==> config.mk <==
export PLATFORM = ihp-sg13g2
export DESIGN_NAME = prefetch_queue_flat
export DESIGN_NICKNAME = d
export VERILOG_FILES = /design/src/rtl/w80386dx_pkg.sv /design/src/rtl/prefetch_queue_if.sv /design/src/rtl/prefetch_window_mux.sv /design/src/rtl/prefetch_queue.sv /design/src/flat_wrapper.sv
export SDC_FILE = /design/constraint.sdc
export NUM_CORES = 1
export LEC_CHECK = 0
export BUFFER_PORTS_ARGS = -buffer_cell sg13g2_buf_2
export CORE_UTILIZATION = 52
export DETAILED_ROUTE_END_ITERATION = 16
export PLACE_DENSITY_LB_ADDON = 0.25
export SLEW_MARGIN = 20
export SYNTH_ARGS = -nofsm -noshare
export SYNTH_HDL_FRONTEND = slang
export SYNTH_SLANG_ARGS = --single-unit
==> constraint.sdc <==
create_clock -name clock -period 2.02 [get_ports clock]
set_input_delay 0.202 -clock clock [delete_from_list [all_inputs] [get_ports clock]]
set_output_delay 0.202 -clock clock [all_outputs]
set_load 0.01 [all_outputs]
==> src/rtl/w80386dx_pkg.sv <==
// Purpose : shared code-byte types and prefetch sizing constants for the fetch/decode path.
// Latency : n/a (types and constants only).
// Backpr. : n/a.
package w80386dx_pkg;
  typedef logic [7:0] code_byte_t;
  typedef code_byte_t [0:3] instr_window_t;

  localparam int PREFETCH_DEPTH_BYTES = 16;
  localparam int WINDOW_BYTES         = 4;
endpackage

==> src/rtl/prefetch_queue_if.sv <==
// Purpose : fetch-side and decode-side signal bundle of the prefetch queue.
// Latency : n/a (wiring only).
// Backpr. : fetch stalls on o_fetch_ready; decode paces itself via i_consume.
// Ports   : i_fetch_valid/i_fetch_data/i_fetch_offset/o_fetch_ready (fetch dword in),
//           o_instruction/o_valid_bytes/i_consume (decode window), i_flush, o_error.
//           slave = the queue, master = fetch/decode environment.
interface prefetch_queue_if;
  import w80386dx_pkg::*;

  logic          i_fetch_valid;
  logic [31:0]   i_fetch_data;
  logic [1:0]    i_fetch_offset;
  logic          o_fetch_ready;
  instr_window_t o_instruction;
  logic [2:0]    o_valid_bytes;
  logic [2:0]    i_consume;
  logic          i_flush;
  logic          o_error;

  modport master (
    output i_fetch_valid, i_fetch_data, i_fetch_offset, i_consume, i_flush,
    input  o_fetch_ready, o_instruction, o_valid_bytes, o_error
  );

  modport slave (
    input  i_fetch_valid, i_fetch_data, i_fetch_offset, i_consume, i_flush,
    output o_fetch_ready, o_instruction, o_valid_bytes, o_error
  );
endinterface

==> src/rtl/prefetch_window_mux.sv <==
// Purpose : selects the 4-byte decode window from the byte ring (oldest byte first), zero-masking empty slots.
// Latency : combinational.
// Backpr. : none; reports how many window bytes are valid.
// Ports   : arr/rd_ptr/count from the queue state; window/valid_bytes to decode.
//           With PREFETCH_QUEUE_BYPASS_EN defined, an empty queue forwards the incoming
//           fetch dword (offset-aligned) straight into the window in the same cycle.
module prefetch_window_mux
  import w80386dx_pkg::*;
#(
  parameter int DEPTH_BYTES = 16,
  parameter int PTR_W       = $clog2(DEPTH_BYTES)
) (
  input  code_byte_t [DEPTH_BYTES-1:0] arr,
  input  logic [PTR_W-1:0]             rd_ptr,
  input  logic [PTR_W:0]               count,
`ifdef PREFETCH_QUEUE_BYPASS_EN
  input  logic                         wr_fire,
  input  logic [31:0]                  fetch_data,
  input  logic [1:0]                   fetch_offset,
`endif
  output instr_window_t                window,
  output logic [2:0]                   valid_bytes
);
`ifdef PREFETCH_QUEUE_BYPASS_EN
  logic [31:0] aligned;
  // Shifting out the skipped bytes leaves zeros above the valid ones for free.
  assign aligned = fetch_data >> {fetch_offset, 3'b000};
`endif

  always_comb begin
    window      = '0;
    valid_bytes = (count > (PTR_W+1)'(3)) ? 3'd4 : count[2:0];
    for (int k = 0; k < 4; k++) begin
      if (3'(k) < valid_bytes)
        window[k] = arr[rd_ptr + PTR_W'(k)];
    end
`ifdef PREFETCH_QUEUE_BYPASS_EN
    if (count == '0 && wr_fire) begin
      valid_bytes = 3'd4 - {1'b0, fetch_offset};
      for (int k = 0; k < 4; k++)
        window[k] = aligned[8*k +: 8];
    end
`endif
  end
endmodule

==> src/rtl/prefetch_queue.sv <==
// Purpose : byte-granular instruction prefetch ring between fetch (32-bit dwords) and decode (4-byte window).
// Latency : 1 cycle fetch-to-window; 0 cycles on an empty queue when PREFETCH_QUEUE_BYPASS_EN is defined.
// Backpr. : o_fetch_ready drops once fewer than a full dword of space is guaranteed, or during flush.
// Ports   : clock, reset (async, active-high), bus (prefetch_queue_if.slave).
module prefetch_queue
  import w80386dx_pkg::*;
#(
  parameter int DEPTH_BYTES  = PREFETCH_DEPTH_BYTES,
  parameter int WINDOW_BYTES = 4
) (
  input  logic             clock,
  input  logic             reset,
  prefetch_queue_if.slave  bus
);
  localparam int PTR_W = $clog2(DEPTH_BYTES);
  localparam int CNT_W = PTR_W + 1;

  code_byte_t [DEPTH_BYTES-1:0] mem;
  logic [PTR_W-1:0] rd_ptr, wr_ptr;
  logic [CNT_W-1:0] count;
  logic             error_q;

  logic             fetch_ready;
  logic             wr_fire;
  logic             consume_ok;
  logic [2:0]       wr_n;
  logic [2:0]       valid_bytes;
  instr_window_t    window;

  // Ready looks at the pre-consume count so a write can never overrun the ring.
  assign fetch_ready = (count <= CNT_W'(DEPTH_BYTES - WINDOW_BYTES)) & ~bus.i_flush;
  assign wr_fire     = bus.i_fetch_valid & fetch_ready;
  assign wr_n        = 3'd4 - {1'b0, bus.i_fetch_offset};
  assign consume_ok  = bus.i_consume <= valid_bytes;

  assign bus.o_fetch_ready = fetch_ready;
  assign bus.o_instruction = window;
  assign bus.o_valid_bytes = valid_bytes;
  assign bus.o_error       = error_q;

  prefetch_window_mux #(
    .DEPTH_BYTES (DEPTH_BYTES),
    .PTR_W       (PTR_W)
  ) u_window_mux (
    .arr          (mem),
    .rd_ptr       (rd_ptr),
    .count        (count),
`ifdef PREFETCH_QUEUE_BYPASS_EN
    .wr_fire      (wr_fire),
    .fetch_data   (bus.i_fetch_data),
    .fetch_offset (bus.i_fetch_offset),
`endif
    .window       (window),
    .valid_bytes  (valid_bytes)
  );

  // Byte ring: bytes below the offset are dropped, the rest land contiguously at wr_ptr.
  always_ff @(posedge clock) begin
    if (wr_fire) begin
      for (int k = 0; k < 4; k++) begin
        if (k >= int'(bus.i_fetch_offset))
          mem[wr_ptr + PTR_W'(k - int'(bus.i_fetch_offset))] <= bus.i_fetch_data[8*k +: 8];
      end
    end
  end

  always_ff @(posedge clock or posedge reset) begin
    if (reset) begin
      rd_ptr  <= '0;
      wr_ptr  <= '0;
      count   <= '0;
      error_q <= 1'b0;
    end else if (bus.i_flush) begin
      rd_ptr  <= '0;
      wr_ptr  <= '0;
      count   <= '0;
      error_q <= 1'b0;
    end else begin
      if (wr_fire)
        wr_ptr <= wr_ptr + PTR_W'(wr_n);
      // An over-consume removes nothing; bypassed bytes consumed this cycle
      // cancel out in the count because they were added by the same write.
      if (consume_ok)
        rd_ptr <= rd_ptr + PTR_W'(bus.i_consume);
      else
        error_q <= 1'b1;
      count <= count + (wr_fire ? CNT_W'(wr_n) : '0)
                     - (consume_ok ? CNT_W'(bus.i_consume) : '0);
    end
  end
endmodule

==> src/flat_wrapper.sv <==
// flat-port wrapper written by rule: the top's interface ports become plain ports
module prefetch_queue_flat import w80386dx_pkg::*;
#(
  parameter int DEPTH_BYTES  = PREFETCH_DEPTH_BYTES,
  parameter int WINDOW_BYTES = 4
)
  (clock, reset, bus_i_fetch_valid, bus_i_fetch_data, bus_i_fetch_offset, bus_i_consume, bus_i_flush, bus_o_fetch_ready, bus_o_instruction, bus_o_valid_bytes, bus_o_error);
  prefetch_queue_if bus_i ();
  input  logic clock;
  input  logic reset;
  input wire logic [$bits(bus_i.i_fetch_valid)-1:0] bus_i_fetch_valid;
  input wire logic [$bits(bus_i.i_fetch_data)-1:0] bus_i_fetch_data;
  input wire logic [$bits(bus_i.i_fetch_offset)-1:0] bus_i_fetch_offset;
  input wire logic [$bits(bus_i.i_consume)-1:0] bus_i_consume;
  input wire logic [$bits(bus_i.i_flush)-1:0] bus_i_flush;
  output wire logic [$bits(bus_i.o_fetch_ready)-1:0] bus_o_fetch_ready;
  output wire logic [$bits(bus_i.o_instruction)-1:0] bus_o_instruction;
  output wire logic [$bits(bus_i.o_valid_bytes)-1:0] bus_o_valid_bytes;
  output wire logic [$bits(bus_i.o_error)-1:0] bus_o_error;
  assign bus_i.i_fetch_valid = bus_i_fetch_valid;
  assign bus_i.i_fetch_data = bus_i_fetch_data;
  assign bus_i.i_fetch_offset = bus_i_fetch_offset;
  assign bus_i.i_consume = bus_i_consume;
  assign bus_i.i_flush = bus_i_flush;
  assign bus_o_fetch_ready = bus_i.o_fetch_ready;
  assign bus_o_instruction = bus_i.o_instruction;
  assign bus_o_valid_bytes = bus_i.o_valid_bytes;
  assign bus_o_error = bus_i.o_error;
  prefetch_queue #(.DEPTH_BYTES(DEPTH_BYTES), .WINDOW_BYTES(WINDOW_BYTES)) u_core (.clock(clock), .reset(reset), .bus(bus_i));
endmodule
**After elaboration in Yosys (flattened, before gate mapping)**

Index checks and enable logic that the tools add are counted.

- Reductions and logical operators: 6
- Equality and inequality tests: 1
- Mux-type cells: 40
- Bitwise operators: 3
- Magnitude comparators: 22
- Add/sub/neg operators: 16

Operator list:

| kind | number |
|---|---|
| $mux W128 | 6 |
| $bwmux W128 | 4 |
| $bmux W8 S4 | 4 |
| $demux W8 S4 | 4 |
| $mux W8 | 12 |
| $lt A4 B5 Y1 const B | 8 |
| $add A4 B4 Y4 | 4 |
| $ge A4 B1 Y1 const B | 4 |
| $mux W4 | 4 |
| $mux W3 | 3 |
| $add A4 B2 Y4 const B | 2 |
| $add A4 B3 Y4 | 2 |
| $lt A1 B3 Y1 const A | 2 |
| $lt A2 B3 Y1 const A | 2 |
| $sub A1 B2 Y3 const A | 2 |
| $sub A2 B2 Y3 const A | 2 |
| $add A5 B5 Y5 | 1 |
| $gt A5 B2 Y1 const B | 1 |
| $le A5 B4 Y1 const B | 1 |
| $mux W5 | 1 |
| $sub A5 B5 Y5 | 1 |
| $add A4 B1 Y4 const B | 1 |
| $ge A1 B2 Y1 const A | 2 |
| $logic_and A1 B1 Y1 | 4 |
| 8 further kinds | 11 |

- Register bits after elaboration: 142
- Input port bits: 41
- Logic and storage cells: 108

**Logic depth before layout (Yosys ltp)**

Gate-level depths: netlist of run 1.

- Depth in word-level cells: 16
- Depth in mapped cells: 13
- Gate-level depth less buffers: 8

**By module**

Synthesis of run 1 repeated with hierarchy kept, for this count alone.

- Cells, all modules: 1730
- Area total of the unflattened synthesis: 24443.2 µm²

Modules (own cells, without submodules):

| module | area an instance (µm²) | cells an instance | sequential area each (µm²) | instances |
|---|---|---|---|---|
| prefetch_queue | 17306.4 | 1189 | 6956.4 | 1 |
| prefetch_window_mux | 7136.8 | 541 | 0.0 | 1 |

**Least setup slack after synthesis of run 1**

No wires, ideal clock.

- Path type: reg-to-reg
- Start point: reg u_core.wr_ptr[0]
- End point: reg u_core.mem[40] (netlist name)
- Library setup time: 0.122 ns
- Slack: 0.521 ns
- Data arrival time: 1.377 ns
- Clock period less this slack: 1.499 ns
- Stages on the path, launching flop included: 14
- Path through: dfrbpq_1 > buf_8 > buf_16 > nand3b_1 > o21ai_1 > buf_2 > and3_1 > buf_8 > nor2b_1 > buf_4 > nor3_1 > a21oi_1 > buf_8 > mux2_1

- Word-level cells in the longest chain between the ends: 15
- Elaborated cells between the ends (all ways): 34
- Those cells by class: add/sub: 4; order compare: 8; mux: 18; reduce/logical: 4

Ends and longest elaborated chain:

| what | line | RTL |
|---|---|---|
| start, declared | prefetch_queue.sv:19 | `logic [PTR_W-1:0] rd_ptr, wr_ptr;` |
| start signal, assigned | prefetch_queue.sv:80 | `wr_ptr <= wr_ptr + PTR_W'(wr_n);` |
| $add A4 B4 Y4 | prefetch_queue.sv:62 | `mem[wr_ptr + PTR_W'(k - int'(bus.i_fetch_offset))] <= bus.i_fetch_data[8*k +: 8];` |
| $lt A4 B5 Y1 (not written as such) or $ge A4 B1 Y1 (tied branches) | prefetch_queue.sv:62 |  |
| $logic_and A1 B1 Y1 (not written as such) | prefetch_queue.sv:62 |  |
| $mux W8 (not written as such) | prefetch_queue.sv:62 |  |
| $demux W8 S4 | prefetch_queue.sv:62 |  |
| $bwmux W128 | prefetch_queue.sv:62 |  |
| $mux W128 | prefetch_queue.sv:61 | `if (k >= int'(bus.i_fetch_offset))` |
| $mux W128 | prefetch_queue.sv:59 | `if (wr_fire) begin` |
| $bwmux W128 | prefetch_queue.sv:62 |  |
| $mux W128 | prefetch_queue.sv:61 |  |
| $mux W128 | prefetch_queue.sv:59 |  |
| $bwmux W128 | prefetch_queue.sv:62 |  |
| $mux W128 | prefetch_queue.sv:61 |  |
| $mux W128 | prefetch_queue.sv:59 |  |
| $bwmux W128 (*) | prefetch_queue.sv:62 |  |
| end signal, assigned by index | prefetch_queue.sv:62 |  |
| end, declared | prefetch_queue.sv:18 | `code_byte_t [DEPTH_BYTES-1:0] mem;` |

Mark *: on every way between the ends. The rest lies on a longest branch, timed or not. The select of a mux whose other input is x is not followed.
A chain may end at the register's enable or synchronous reset.

**Worst setup path after layout of run 1**

- Start point: reg u_core.rd_ptr[0]
- End point: out bus_o_instruction[2]

- Word-level cells in the longest chain between the ends: 4

Ends and longest elaborated chain:

| what | line | RTL |
|---|---|---|
| start, declared | prefetch_queue.sv:19 |  |
| start signal, assigned | prefetch_queue.sv:84 | `rd_ptr <= rd_ptr + PTR_W'(bus.i_consume);` |
| $add A4 B2 Y4 | prefetch_window_mux.sv:35 | `window[k] = arr[rd_ptr + PTR_W'(k)];` |
| $bmux W8 S4 | prefetch_window_mux.sv:35 |  |
| $mux W8 (not written as such) | prefetch_window_mux.sv:35 |  |
| $mux W8 | prefetch_window_mux.sv:34 | `if (3'(k) < valid_bytes)` |
| end, declared | flat_wrapper.sv:17 | `output wire logic [$bits(bus_i.o_instruction)-1:0] bus_o_instruction;` |

No other way between the ends. The select of a mux whose other input is x is not followed.

==> results of run 1 <==
## state kept, by name, summed over array words and instances, names as in the netlist
register and count:
u_core.wr_ptr 4, u_core.count 5, u_core.mem 128, u_core.rd_ptr 4, u_core.bus.o_error 1
## power by group through the flow
stage	Clock (mW)	Sequential (mW)	Combinational [mW]
2_1_floorplan	0	4.67	4.12
6_report	3.46	5.01	5.31
3_5_place_dp	0	5.02	5.03
4_1_cts	3.45	4.99	5.14
3_3_place_gp	0	5.00	4.94
5_1_grt	3.59	5.06	5.65
## worst min path at each step
stage               slack, ns                  to  cells after the start
floorplan                0.26     u_core.mem[121]                      2
global placement         0.28  u_core.bus.o_error                      2
detailed placement       0.29  u_core.bus.o_error                      2
CTS                      0.05    u_core.rd_ptr[0]                      4
global route             0.05     u_core.mem[127]                      3
finish                   0.08     u_core.mem[127]                      3
## synth_stat cells
cell type,number,area (sq um)
buf_2,82,743.9
buf_4,45,653.2
and3_1,2,25.40
nor2_1,107,776.6
mux2_1,212,3847
a21oi_1,67,607.8
a221oi_1,72,1045
a21o_1,11,139.7
inv_1,48,261.3
a22oi_1,97,1052
xnor2_1,15,217.7
buf_8,28,660.4
mux4_1,73,2781
inv_4,1,10.89
or2_1,5,45.36
nand3b_1,3,38.10
o21ai_1,96,870.9
nand2_2,1,10.89
buf_1,134,972.5
dfrbpq_1,142,6956
nor2b_2,3,38.10
and4_1,2,29.03
nor2_2,6,65.32
nor3_1,32,290.3
nand4_1,6,65.32
tiehi,1,7.258
nor3_2,4,65.32
and2_1,53,480.8
buf_16,2,90.72
nor2b_1,27,244.9
nor4_2,6,130.6
inv_2,2,14.52
or4_1,2,29.03
or3_1,2,25.40
xor2_1,8,116.1
nand2b_1,37,335.7
nand3_1,91,825.6
nand2b_2,2,29.03
nand2_1,180,1306
nor4_1,17,185.1
## layout make-up
cell class,count,area (sq um),area share
tie,128,929.0,0.03255
clock inverter,14,76.20,0.002670
multi-input combinational,1239,15780,0.5529
clock buffer,49,1504,0.05270
sequential,142,6960,0.2439
timing repair buffer,346,3005,0.1053
inverter,51,288.5,0.01011
## metrics by stage
stage          hold WS, ns  std cells  instance area [sq um]
3_5_place_dp        0.2908       1899                  26590
2_1_floorplan       0.2626       1851                  27020
5_1_grt            0.05418       1969                  28540
3_3_place_gp        0.2826       1899                  26590
6_report           0.07837       1969                  28540
4_1_cts            0.04662       1968                  28360
## worst min-delay path: stages
cell	delay, ns
buf_2	0.06
a221oi_1	0.07
o21ai_1	0.07
## per-layer routing
metal,up-vias,wire length (um)
Metal1,6667,-
Metal2,6748,31970
Metal3,826,35500
Metal4,14,5705
Metal5,-,100
## placed cells by master, fill, tap and decap left out, types with 14 or more instances in the layout
cell	Yosys	final
a22oi_1	97	97
buf_8	28	39
nand2b_1	37	37
dfrbpq_1	142	140
o21ai_1	96	96
inv_1	48	61
buf_1	134	204
nor4_1	17	14
mux4_1	73	73
and2_1	53	53
buf_2	82	109
nor2b_1	27	26
a21oi_1	67	66
buf_4	45	26
nor2_1	107	107
tiehi	1	128
a221oi_1	72	72
nand2_1	180	180
nor3_1	32	30
buf_16	2	16
mux2_1	212	212
nand3_1	91	91
xnor2_1	15	15
## timing repair
item	in CTS	in global routing
endpoints found under the setup margin	29	36
resized for setup	40	34
pin swaps	2	2
hold buffers	1	0
setup buffers	5	1
endpoints found under the hold margin	1	0
## logic make-up (layout without fill, tap and decap cells)
| group | count (synthesis) | after routing |
|---|---|---|
| AO/OA/AOI/OAI | 343 | 343 |
| XOR/XNOR | 23 | 23 |
| buffers and inverters | 342 | 460 |
| flip-flops | 142 | 142 |
| multiplexers | 285 | 285 |
| other | 1 | 128 |
| AND/OR/NAND/NOR | 588 | 588 |
==> impl_metrics.ini, run 1 <==
[status]
status = finished with violations
failed_checks = max-fanout violations

[cells_and_area]
nFillCells = 2669
diodes = 0
areaGrowthSynthToFinish_pct = 9.380
nets = 1998
final_layout_size_suffix_gt1_frac = 0.1143
final_core_util = 0.5820

[critical_path]
startpoint = u_core.rd_ptr[0]
r2r_slack_ns = 0.13
critPathBufInv = 3
crit_arrival_ns = 1.72
path_cells = o21ai_1, xnor2_1, buf_4, buf_4, mux4_1, mux4_1, and2_1, buf_2
crit_family = buffers and inverters
cp_slowest_cell = dfrbpq_2
cp-start-kind = flop
cp_num_cells = 8
crit_path_end_kind = output pin
critPathMaxFanout = 8
r2r_end = u_core.mem[2]
cp_slowest_stage_delay_ns = 0.20
reg2reg_depth = 7
crit_type = flop to output pin
required_ns = 1.82
crit_path_end = bus_o_instruction[2]
r2r_start = u_core.wr_ptr[0]

[synth]
synth_comb_area_leader = multiplexers
synth-compound-area-share = 0.1424
synth-xor-area-share = 0.01280
synth_warnings = 1
muxShareOfSynthArea = 0.2540
avgSynthCellArea_sq_um = 15.14
netlist_instances = 1724
synthesis.area_sq_um = 26090
ys_ff_latch = 142
ys_types = 40
yosys.area_share.simple = 0.1933
seq_area_frac_synth = 0.2666

[timing]
skew_ns = 0.01777
period_needed_ns = 1.919
finalHoldViolCount = 0
max_slew_margin = 0.8217
setup_violations = 0
max_freq_mhz = 521.1
drv_slew = 0
period_share = 0.9500
tns_ns = 0
fanout_violations = 1
worst_slew_pin_slew_ns = 0.4471
rsz0062_at_grt = true
setup_ws_ns = 0.1011

[clock_network]
cts_sinks = 142
clkLatencyLatePin_ns = 0.38
clock_path_buffers = 3
htree_num_levels = 5
cts-root-buf = buf_8
cts_tree = built
numCtsBuffers = 49
cts.clk_slew.worst_paths_ns = 0.03

[floorplanning]
die_h_um = 259.0
initial_utilization = 0.5321
rows = 58
nWellTaps = 0
ios = 78
dieArea_sq_um = 67090
core-area_sq_um = 49040
die_w_um = 259.0

[global_routing]
grt_busiest_layer = Metal2
grtUsagemetal3 = 0.2456
gr-usage-all-layers = 0.1419
metal4_usage = 0.007288
use_metal2 = 0.3218
grt_pass1_wl_um = 106900
grt_max_degree = 17
grt_pass1_vias = 13802
antenna_found_initial = 0
overflow = 0

[power_and_ir_drop]
p_sw_mw = 4.068
power_per_cell_area_nw_per_um2 = 482.5
netSwitchingFraction = 0.2954
power_frac_seq = 0.364
total_leakage_power_nw = 1437
max-vdd-ir-drop_v = 0.006577
intPower_mw = 9.703
clkPwrFrac = 0.251
p_total_mw = 13.77
comb_power_share = 0.385

[placed_design]
place_congestion = 0.5559
hpwl_um = 58980
dp_slack_ns = 0.1650
io_buffers = 77

[detailed_routing]
vias = 14255
drtIter0Drc = 1189
routed_wl_um = 73280
antenna_left = 0
drc_errors = 0
viasPerCell = 7.240
wire_per_inst_um = 37.22
drtPass1Iterations = 4

[min_path]
hold_path.class = input pin to flop
hold_path.startpoint = bus_i_fetch_data[7]

[flow_run]
cap_violations = 0
Note: power is estimated with default switching activity, not from simulation.
==> inputs of run 2 (changes only) <==
- SETUP_SLACK_MARGIN: default -> 0.4
- clock period: 2.02 -> 1.6 ns (I/O delays scaled with it)
==> run 2 against run 1 <==
Effect of this change: the run ends with max-fanout violations, negative setup slack unresolved; first-iteration DRC count grew 37%; non-clock buffer count grew 240; cell count grew 12%; flip-flop and latch count is the same; sequential share of layout area shrank 4.0 points; utilization grew 11 points; clock power grew 27%; combinational power grew 69%; critical path type unchanged.
==> impl_metrics.ini, run 2 (same netlist as run 1, synthesis figures left out) <==
[cells_and_area]
biggestRegsByFlops = u_core.mem (128), u_core.count (5)
final_core_util = 0.6964
top_register = u_core.mem
final_cell_mix = buf_1 (241), mux2_1 (210), buf_2 (180), nand2_1 (161), buf_8 (136)
diodes = 0
largest_reg_flops = 128
layout_commonest_cell = buf_1
nets = 2238
areaGrowthSynthToFinish_pct = 30.88
final_layout_size_suffix_gt1_frac = 0.2684
stdcell_count = 2209

[power_and_ir_drop]
intPower_mw = 13.85
max-vdd-ir-drop_v = 0.02013
total_leakage_power_nw = 1253
netSwitchingFraction = 0.2970
power_per_cell_area_nw_per_um2 = 577.0
p_sw_mw = 5.853
power_frac_seq = 0.324
comb_power_share = 0.454
clkPwrFrac = 0.222

[timing]
finalHoldViolCount = 0
rsz0062_at_grt = true
fanout_violations = 1
skew_ns = 0.02586
setup_violations = 38
setup_ws_ns = -0.2751
drv_slew = 0
period_share = 1.172
max_slew_margin = 0.8603
worst_slew_pin_slew_ns = 0.3502
fin_hold_ws_ns = 0.05627
period_needed_ns = 1.875
max_freq_mhz = 533.3

[critical_path]
required_ns = 1.44
crit_type = flop to output pin
cp-start-kind = flop
r2r_slack_ns = -0.03
crit_path_end_kind = output pin
r2r_start = u_core.wr_ptr[1]
crit_path_end = bus_o_instruction[5]
startpoint = u_core.rd_ptr[0]
r2r_end = u_core.mem[40]
reg2reg_depth = 11
crit_arrival_ns = 1.72
critPathMaxFanout = 8

[clock_network]
ctsHoldBuffers = 0
cts-root-buf = buf_8
cts_sinks = 142
htree_num_levels = 5
numCtsBuffers = 49
cts.clk_slew.worst_paths_ns = 0.03
cts_tree = built
clock_path_buffers = 3
clkLatencyLatePin_ns = 0.39

[detailed_routing]
routed_wl_um = 80710
drtPass1Iterations = 5
wire_per_inst_um = 36.54
antenna_left = 0
viasPerCell = 7.123
drc_errors = 0
drtIter0Drc = 1626
vias = 15735

[min_path]
hold_path.class = input pin to flop
hold_path.startpoint = bus_i_fetch_data[3]

[global_routing]
grt_pass1_wl_um = 114000
antenna_found_initial = 0
use_metal2 = 0.3479
overflow = 0
grt_pass1_vias = 14760
gr-usage-all-layers = 0.1505
grt_busiest_layer = Metal2
grt_max_degree = 17
metal4_usage = 0.01264
grtUsagemetal3 = 0.2504

[placed_design]
dp_slack_ns = -0.1755
hpwl_um = 60150
io_buffers = 77
place_congestion = 0.5770
placedCellCount = 1984

[floorplanning]
rows = 58
nWellTaps = 0
core-area_sq_um = 49040
ios = 78
die_w_um = 259.0
die_h_um = 259.0
dieArea_sq_um = 67090
initial_utilization = 0.5321

[status]
failed_checks = max-fanout violations, negative setup slack
status = finished with violations

[flow_run]
cap_violations = 0
run 2: changes by cell type in the layout (fill, tap and decap cells not counted), sizes merged:
cell | before | now
buf | 394 | 635
dlygate4sd3 | 1 | 0
run 2: worst min-delay path by stage:
stage,end,depth (start not counted),slack [ns]
5_1_grt,u_core.mem[9],3,0.02
6_report,u_core.mem[59],3,0.06
3_5_place_dp,u_core.bus.o_error,2,0.29
3_3_place_gp,u_core.mem[121],2,0.27
4_1_cts,u_core.mem[59],3,0.02
2_1_floorplan,u_core.mem[121],2,0.26
run 2: repair_timing:
item,CTS,global route
gates resized for setup,340,136
pin swaps,82,90
setup buffers,85,77
endpoints found under the setup margin,174,173
hold endpoints to repair,0,0
run 2: through the flow:
| step | total power [mW] | setup TNS (ns) | area (sq um) |
|---|---|---|---|
| 2_1_floorplan | 11.41 | 0 | 27710 |
| 3_3_place_gp | 12.93 | -1.342 | 28010 |
| 3_5_place_dp | 13.06 | -5.226 | 28010 |
| 4_1_cts | 18.65 | -4.638 | 32410 |
| 5_1_grt | 20.39 | -16.27 | 34150 |
| 6_report | 19.71 | -5.370 | 34150 |
run 2: area by class of cell:
cell class	count	area, sq um
timing repair buffer	586	7822
multi-input combinational	1239	16530
inverter	51	310.3
tie	128	929.0
clock buffer	49	1504
fill	2195	14890
sequential	142	6976
clock inverter	14	76.20
run 2: worst max-delay path: stages (launching register included):
cell and delay (ns):
dfrbpq_2 0.19, o21ai_1 0.09, buf_2 0.12, xnor2_1 0.11, buf_2 0.11, buf_2 0.09, buf_8 0.09, mux4_1 0.15
mux4_1 0.21, and2_1 0.08, buf_2 0.08
run 2: routing by layer:
layer / wire length, um / vias up
Metal1: - / 7173
Metal4: 8600 / 52
Metal5: 585 / -
Metal3: 36100 / 1129
Metal2: 35420 / 7381
run 2: power groups by stage:
stage | clock network, mW | registers (mW) | logic (mW)
after floorplan | 0 | 5.90 | 5.52
after global placement | 0 | 6.32 | 6.60
after detailed placement | 0 | 6.35 | 6.71
after CTS | 4.37 | 6.33 | 7.95
after global routing | 4.55 | 6.45 | 9.40
final | 4.38 | 6.38 | 8.95
